`src/rtl/register_bank_writeback_pkg.sv`:
```
// Shared constants for the EV22 register bank: data width, register address map and write-back FSM states.
package ev22_regs_pkg;

  localparam int DATA_W = 16;

  localparam logic [5:0] ADDR_PI0 = 6'd28;
  localparam logic [5:0] ADDR_PI1 = 6'd29;
  localparam logic [5:0] ADDR_PO0 = 6'd30;
  localparam logic [5:0] ADDR_PO1 = 6'd31;
  localparam logic [5:0] ADDR_R32 = 6'd32;
  localparam logic [5:0] ADDR_R33 = 6'd33;
  localparam logic [5:0] ADDR_WR  = 6'd34;

  typedef enum logic {
    IDLE   = 1'b0,
    NOTIFY = 1'b1
  } wb_state_e;

  // GPRs plus r30..r34 accept writes; the pi images and 35..63 do not.
  function automatic logic addr_writable(input logic [5:0] sel);
    return (sel < ADDR_PI0) || ((sel >= ADDR_PO0) && (sel <= ADDR_WR));
  endfunction

endpackage

```
`src/rtl/register_bank_writeback_if.sv`:
```
// ALU write-back channel into the register bank (valid/ready with error pulse).
interface register_bank_writeback_if #(
  parameter int DATA_W = ev22_regs_pkg::DATA_W
);
  logic              wb_valid;
  logic [5:0]        wb_sel;
  logic [DATA_W-1:0] wb_data;
  logic              wb_ready;
  logic              wb_error;

  modport master (
    output wb_valid, wb_sel, wb_data,
    input  wb_ready, wb_error
  );

  modport slave (
    input  wb_valid, wb_sel, wb_data,
    output wb_ready, wb_error
  );
endinterface

```
`src/rtl/register_bank_writeback_input_port_sync.sv`:
```
// Multi-flop synchroniser bringing an asynchronous input port into the clk domain.
module input_port_sync #(
  parameter int DATA_W      = 16,
  parameter int SYNC_STAGES = 2
) (
  input  logic              clk,
  input  logic              reset,
  input  logic [DATA_W-1:0] port_in,
  output logic [DATA_W-1:0] port_sync
);

  logic [DATA_W-1:0] stage [SYNC_STAGES];

  always_ff @(posedge clk) begin
    if (reset) begin
      for (int unsigned i = 0; i < SYNC_STAGES; i++) begin
        stage[i] <= '0;
      end
    end else begin
      stage[0] <= port_in;
      for (int unsigned i = 1; i < SYNC_STAGES; i++) begin
        stage[i] <= stage[i-1];
      end
    end
  end

  assign port_sync = stage[SYNC_STAGES-1];

endmodule

```
`src/rtl/register_bank_writeback.sv`:
```
// EV22 architectural register bank: GPRs, port images/latches, specials and r34,
// with handshaked ALU write-back and an updateBlock pulse after each commit.
module register_bank_writeback #(
  parameter int DATA_W      = ev22_regs_pkg::DATA_W,
  parameter int N_GPR       = 28,
  parameter int SYNC_STAGES = 2
) (
  input  logic                    clk,
  input  logic                    reset,
  register_bank_writeback_if.slave wb,
  input  logic                    acc_we,
  input  logic [DATA_W-1:0]       acc_data,
  input  logic [DATA_W-1:0]       port_in0,
  input  logic [DATA_W-1:0]       port_in1,
  output logic [N_GPR*DATA_W-1:0] gpr_flat,
  output logic [DATA_W-1:0]       r32,
  output logic [DATA_W-1:0]       r33,
  output logic [DATA_W-1:0]       Working_Register,
  output logic [DATA_W-1:0]       pi0,
  output logic [DATA_W-1:0]       pi1,
  output logic [DATA_W-1:0]       port_out0,
  output logic [DATA_W-1:0]       port_out1,
  output logic                    updateBlock
);
  import ev22_regs_pkg::*;

  logic [DATA_W-1:0] gpr [N_GPR];
  wb_state_e         state;
  logic              hs;
  logic              writable;

  assign hs       = wb.wb_valid & wb.wb_ready;
  assign writable = addr_writable(wb.wb_sel);

  always_ff @(posedge clk) begin
    if (reset) begin
      state            <= IDLE;
      wb.wb_ready      <= 1'b0;
      wb.wb_error      <= 1'b0;
      updateBlock      <= 1'b0;
      r32              <= '0;
      r33              <= '0;
      Working_Register <= '0;
      port_out0        <= '0;
      port_out1        <= '0;
      for (int unsigned i = 0; i < N_GPR; i++) begin
        gpr[i] <= '0;
      end
    end else begin
      // Unmapped/read-only writes still complete the handshake and visit NOTIFY.
      updateBlock <= hs | acc_we;
      wb.wb_error <= hs & ~writable;

      case (state)
        IDLE: begin
          if (hs) begin
            state       <= NOTIFY;
            wb.wb_ready <= 1'b0;
          end else begin
            wb.wb_ready <= 1'b1;
          end
        end
        NOTIFY: begin
          state       <= IDLE;
          wb.wb_ready <= 1'b1;
        end
        default: begin
          state       <= IDLE;
          wb.wb_ready <= 1'b0;
        end
      endcase

      if (acc_we) begin
        Working_Register <= acc_data;
      end

      // Placed after the accumulator update so a same-cycle write-back to r34 wins.
      if (hs) begin
        for (int unsigned i = 0; i < N_GPR; i++) begin
          if (wb.wb_sel == 6'(i)) begin
            gpr[i] <= wb.wb_data;
          end
        end
        case (wb.wb_sel)
          ADDR_PO0: port_out0        <= wb.wb_data;
          ADDR_PO1: port_out1        <= wb.wb_data;
          ADDR_R32: r32              <= wb.wb_data;
          ADDR_R33: r33              <= wb.wb_data;
          ADDR_WR:  Working_Register <= wb.wb_data;
          default: ;
        endcase
      end
    end
  end

  always_comb begin
    gpr_flat = '0;
    for (int unsigned i = 0; i < N_GPR; i++) begin
      gpr_flat[i*DATA_W +: DATA_W] = gpr[i];
    end
  end

  input_port_sync #(
    .DATA_W      (DATA_W),
    .SYNC_STAGES (SYNC_STAGES)
  ) u_sync_pi0 (
    .clk       (clk),
    .reset     (reset),
    .port_in   (port_in0),
    .port_sync (pi0)
  );

  input_port_sync #(
    .DATA_W      (DATA_W),
    .SYNC_STAGES (SYNC_STAGES)
  ) u_sync_pi1 (
    .clk       (clk),
    .reset     (reset),
    .port_in   (port_in1),
    .port_sync (pi1)
  );

endmodule

```
`src/flat_wrapper.sv`:
```
// flat-port wrapper written by rule: the top's interface ports become plain ports
module register_bank_writeback_flat import ev22_regs_pkg::*;
#(
  parameter int DATA_W      = ev22_regs_pkg::DATA_W,
  parameter int N_GPR       = 28,
  parameter int SYNC_STAGES = 2
)
  (clk, reset, acc_we, acc_data, port_in0, port_in1, gpr_flat, r32, r33, Working_Register, pi0, pi1, port_out0, port_out1, updateBlock, wb_wb_valid, wb_wb_sel, wb_wb_data, wb_wb_ready, wb_wb_error);
  register_bank_writeback_if #(.DATA_W(DATA_W)) wb_i ();
  input  logic clk;
  input  logic reset;
  input  logic acc_we;
  input  logic [DATA_W-1:0] acc_data;
  input  logic [DATA_W-1:0] port_in0;
  input  logic [DATA_W-1:0] port_in1;
  output logic [N_GPR*DATA_W-1:0] gpr_flat;
  output logic [DATA_W-1:0] r32;
  output logic [DATA_W-1:0] r33;
  output logic [DATA_W-1:0] Working_Register;
  output logic [DATA_W-1:0] pi0;
  output logic [DATA_W-1:0] pi1;
  output logic [DATA_W-1:0] port_out0;
  output logic [DATA_W-1:0] port_out1;
  output logic updateBlock;
  input wire logic [$bits(wb_i.wb_valid)-1:0] wb_wb_valid;
  input wire logic [$bits(wb_i.wb_sel)-1:0] wb_wb_sel;
  input wire logic [$bits(wb_i.wb_data)-1:0] wb_wb_data;
  output wire logic [$bits(wb_i.wb_ready)-1:0] wb_wb_ready;
  output wire logic [$bits(wb_i.wb_error)-1:0] wb_wb_error;
  assign wb_i.wb_valid = wb_wb_valid;
  assign wb_i.wb_sel = wb_wb_sel;
  assign wb_i.wb_data = wb_wb_data;
  assign wb_wb_ready = wb_i.wb_ready;
  assign wb_wb_error = wb_i.wb_error;
  register_bank_writeback #(.DATA_W(DATA_W), .N_GPR(N_GPR), .SYNC_STAGES(SYNC_STAGES)) u_core (.clk(clk), .reset(reset), .wb(wb_i), .acc_we(acc_we), .acc_data(acc_data), .port_in0(port_in0), .port_in1(port_in1), .gpr_flat(gpr_flat), .r32(r32), .r33(r33), .Working_Register(Working_Register), .pi0(pi0), .pi1(pi1), .port_out0(port_out0), .port_out1(port_out1), .updateBlock(updateBlock));
endmodule
```
`config.mk`:
```
export PLATFORM = asap7
export DESIGN_NAME = register_bank_writeback_flat
export DESIGN_NICKNAME = d
export VERILOG_FILES = /design/src/rtl/register_bank_writeback_pkg.sv /design/src/rtl/register_bank_writeback_if.sv /design/src/rtl/register_bank_writeback_input_port_sync.sv /design/src/rtl/register_bank_writeback.sv /design/src/flat_wrapper.sv
export SDC_FILE = /design/constraint.sdc
export NUM_CORES = 1
export LEC_CHECK = 0
export ABC_AREA = 1
export BUFFER_PORTS_ARGS = -buffer_cell BUFx2_ASAP7_75t_R
export CORE_MARGIN = 1
export CORE_UTILIZATION = 50
export CORNER = WC
export DETAILED_ROUTE_END_ITERATION = 16
export PLACE_DENSITY = 0.74
export SYNTH_ARGS = -nofsm -noshare
export SYNTH_HDL_FRONTEND = slang
export SYNTH_SLANG_ARGS = --single-unit
```
`constraint.sdc`:
```
# times in ps, capacitances in fF
create_clock -name clk -period 400 [get_ports clk]
set_input_delay 80 -clock clk [delete_from_list [all_inputs] [get_ports clk]]
set_output_delay 80 -clock clk [all_outputs]
set_load 2 [all_outputs]
```
==> flow_summary_export.csv <==
group,metric,value,unit
place,dp.cells,3483,
cts,cts.path.max_buffers,3,
routing,vias_per_cell,6.82,
hold_path,worstHoldStart,"acc_data[12]",
sta,skew,13.7,ps
sta,fin_tns_setup,0,ps
critical_path,r2r-start,"u_core.wb.wb_ready$_SDFF_PP0_",
status,run_status,"finished, final reports clean",
routing,vias,24700,
place,place_area,405,um2
logic_synthesis,synth-compound-area-share,20.1,%
routing,ant_nets,0,
logic_synthesis,syn_avg_cell_area,0.133,um2
routing,first_pass_iters,4,
floorplanning,die_area,828,um2
finish,finalInstanceArea,427,um2
power_and_ir_drop,p_sw,0.621,mW
power_and_ir_drop,seqPwrFrac,52.5,%
critical_path,crit_buf_inv,1,
logic_synthesis,synth-simple-area-share,18.7,%
sta,finalCritPeriodShare,98.7,%
finish,synthToLayoutAreaGrowth,19.1,%
logic_synthesis,ys_seq_elements,596,
logic_synthesis,synth_adder_area_share,0,%
floorplanning,die_x,28.8,um
critical_path,worst-path-max-fanout,16,
critical_path,r2r-end,"u_core.gpr[0][109]$_SDFFCE_PN0P_",
routing,drt-initial-drc-count,356,
power_and_ir_drop,p_per_area,6290,mW/mm2
critical_path,cp_top_family,"simple AND/OR/NAND/NOR gates",
routing,drcViolationCount,0,
finish,final_cell_mix,"745 x BUFx2, 596 x DFFHQNx1, 584 x INVx1, 481 x OAI21x1, 461 x NAND2x1",
cts,numClockSinks,596,
place,port_buffers,636,
finish,fin_util,60.4,%
sta,finalSetupViolations,0,
floorplanning,ios,637,
sta,hold_viol,0,
critical_path,required,503,ps
floorplanning,start_util,50.7,%
routing,routed_wl,9.42,mm
critical_path,crit_chain,"BUFx3 -> NOR2x2 -> AND3x4 -> AND2x6 -> NAND2x1 -> OAI21x1",
sta,rsz0062_at_grt,"yes",
place,hpwlAfterDp,7.21,mm
floorplanning,coreArea,707,um2
power_and_ir_drop,comb_power_share,7.0,%
critical_path,reg2reg_slack,5,ps
critical_path,start_kind,"flop",
logic_synthesis,synth.distinct_cells,26,
power_and_ir_drop,ir_drop,4190,uV
sta,relSlewSlack,28.8,%
sta,whs,9.15,ps
logic_synthesis,synth_area,358,um2
critical_path,cpPeakStageDelay,98,ps
hold_path,hold_depth,5,
sta,max_freq,2530,MHz
cts,htree_levels,2,
finish,mostFrequentLayoutCell,"BUFx2",
flow_run,drv_cap,0,
logic_synthesis,synthXorXnorAreaFrac,0,%
grt,grt_util_all_layers,13.3,%
cts,root_buffer,"BUFx8",
floorplanning,rows,98,
power_and_ir_drop,intPower,2.06,mW
logic_synthesis,yosysWarnings,2,
grt,overflow,0,
floorplanning,fp.dieH,28.8,um
hold_path,hold_path_class,"in2reg",
cts,cts_tree,"built",
finish,fin_nets,3423,
sta,tightest_slew,228,ps
logic_synthesis,syn_nets,2763,
cts,clk_latency,134,ps
hold_path,holdPathEnd,"u_core.Working_Register[12]$_SDFF_PP0_",
finish,num_antenna_cells,0,
sta,period_minus_slack,395,ps
power_and_ir_drop,netSwitchingFraction,23.1,%
finish,instances_no_fill,3620,
grt,grt_max_degree,68,
sta,drv_slew,0,
logic_synthesis,synth_comb_area_leader,"compound AO/OA/AOI/OAI gates",
critical_path,crit_path_top_delay_cell,"DFFHQNx1",
critical_path,endpoint_kind,"flop",
finish,final_layout_size_suffix_gt1_share,29.1,%
cts,numCtsBuffers,34,
power_and_ir_drop,p_leak,6350,nW
logic_synthesis,ys_seq_area_share,48.5,%
cts,cts.clk_slew.worst_paths,25,ps
logic_synthesis,synthCells,2689,
routing,wl_per_cell,2.60,um
critical_path,critical_path_class,"reg2reg",
power_and_ir_drop,power_frac_clock,40.5,%
critical_path,reg2reg_depth,6,
critical_path,arrival,498,ps
grt,grt_pass1_vias,23000,
place,gp_congestion,0.593,
grt,grt_pass1_wl,13.7,mm
## cell families after synthesis
group,count (synthesis)
AND/OR/NAND/NOR,678
AO/OA/AOI/OAI,625
buffers and inverters,790
flip-flops,596
## layer usage
layer,track usage [%],wire [um]
M2,30.6,3400
M3,26.3,4390
M4,5.16,1250
M5,2.92,373
M6,0,0
M7,0,0
## metrics by stage
stage	setup slack [ps]	total power, mW
floorplan	0.822	1.59
global placement	-0.337	1.63
detailed placement	-6.82	1.63
CTS	0.254	2.69
global route	-5.24	2.73
finish	5.18	2.68
## how the worst max path moves through the flow
stage | depth (start not counted) | to | startpoint
finish | 6 | u_core.gpr[0][109]$_SDFFCE_PN0P_ | u_core.wb.wb_ready$_SDFF_PP0_
floorplan | 8 | u_core.gpr[0][277]$_SDFFCE_PN0P_ | u_core.wb.wb_ready$_SDFF_PP0_
global route | 6 | u_core.gpr[0][139]$_SDFFCE_PN0P_ | u_core.wb.wb_ready$_SDFF_PP0_
CTS | 3 | wb_wb_ready | u_core.wb.wb_ready$_SDFF_PP0_
global placement | 8 | u_core.port_out0[8]$_SDFFE_PP0P_ | wb_wb_sel[1]
detailed placement | 8 | u_core.port_out0[11]$_SDFFE_PP0P_ | wb_wb_sel[1]
## registers in the layout, summed over array words and instances (netlist names)
register                 count
u_core.gpr                 448
u_core.u_sync_pi0.stage     32
u_core.u_sync_pi1.stage     32
u_core.Working_Register     16
u_core.port_out0            16
u_core.port_out1            16
u_core.r32                  16
u_core.r33                  16
u_core.state                 1
u_core.updateBlock           1
u_core.wb.wb_error           1
u_core.wb.wb_ready           1
## timing repair
item | 4_1_cts | 5_1_grt
endpoints found under the hold margin | 36 | 0
pin swaps | 1 | 11
setup buffers | 3 | 4
endpoints found under the setup margin | 1 | 342
hold buffers | 67 | 0
gates resized for setup | 14 | 12
cloned | 1 | 1
## worst register-to-register path: cells and delay by family, from the launching register on
family / cells / stage delay (ps)
buffers and inverters: 1 / 43
flip-flops: 1 / 98
AND/OR/NAND/NOR: 4 / 206
AO/OA/AOI/OAI: 1 / 16
## cells in the mapped netlist
library cell,number,area [um2]
BUFx2,96,7.00
NAND2x1,462,40.4
BUFx4f,27,3.15
OAI21x1,481,56.1
INVx1,585,25.6
NAND2x2,13,1.90
BUFx6f,34,4.96
NAND3x1,65,10.4
INVx2,4,0.233
AND3x1,12,1.05
AND3x4,1,0.204
INVx3,1,0.0729
AND2x2,40,3.50
OAI22x1,16,2.33
NOR2x1,48,4.20
BUFx12f,3,0.787
BUFx3,36,3.15
OR3x1,2,0.175
DFFHQNx1,596,174
AND2x4,24,3.50
INVx4,1,0.0875
NAND3x2,1,0.292
NOR2x2,10,1.46
AOI21x1,85,9.91
BUFx5,3,0.350
AO21x1,43,3.76
## power groups by stage
stage,sequential [mW],clock (mW),combinational (mW)
after floorplan,1.46,0,0.131
after global placement,1.46,0,0.175
after detailed placement,1.46,0,0.176
after CTS,1.41,1.09,0.186
after global routing,1.41,1.13,0.194
final,1.41,1.09,0.187
## area by class of cell
| class | count | area, um2 |
|---|---|---|
| repair buffers | 822 | 64.4 |
| clock inverters | 5 | 1.39 |
| flip-flops and latches | 596 | 174 |
| inverters | 591 | 26.0 |
| well taps | 246 | 7.17 |
| clock buffers | 56 | 14.3 |
| multi-input cells | 1304 | 140 |
| fillers | 3537 | 280 |
No activity file was read; power rests on OpenSTA's default activity.
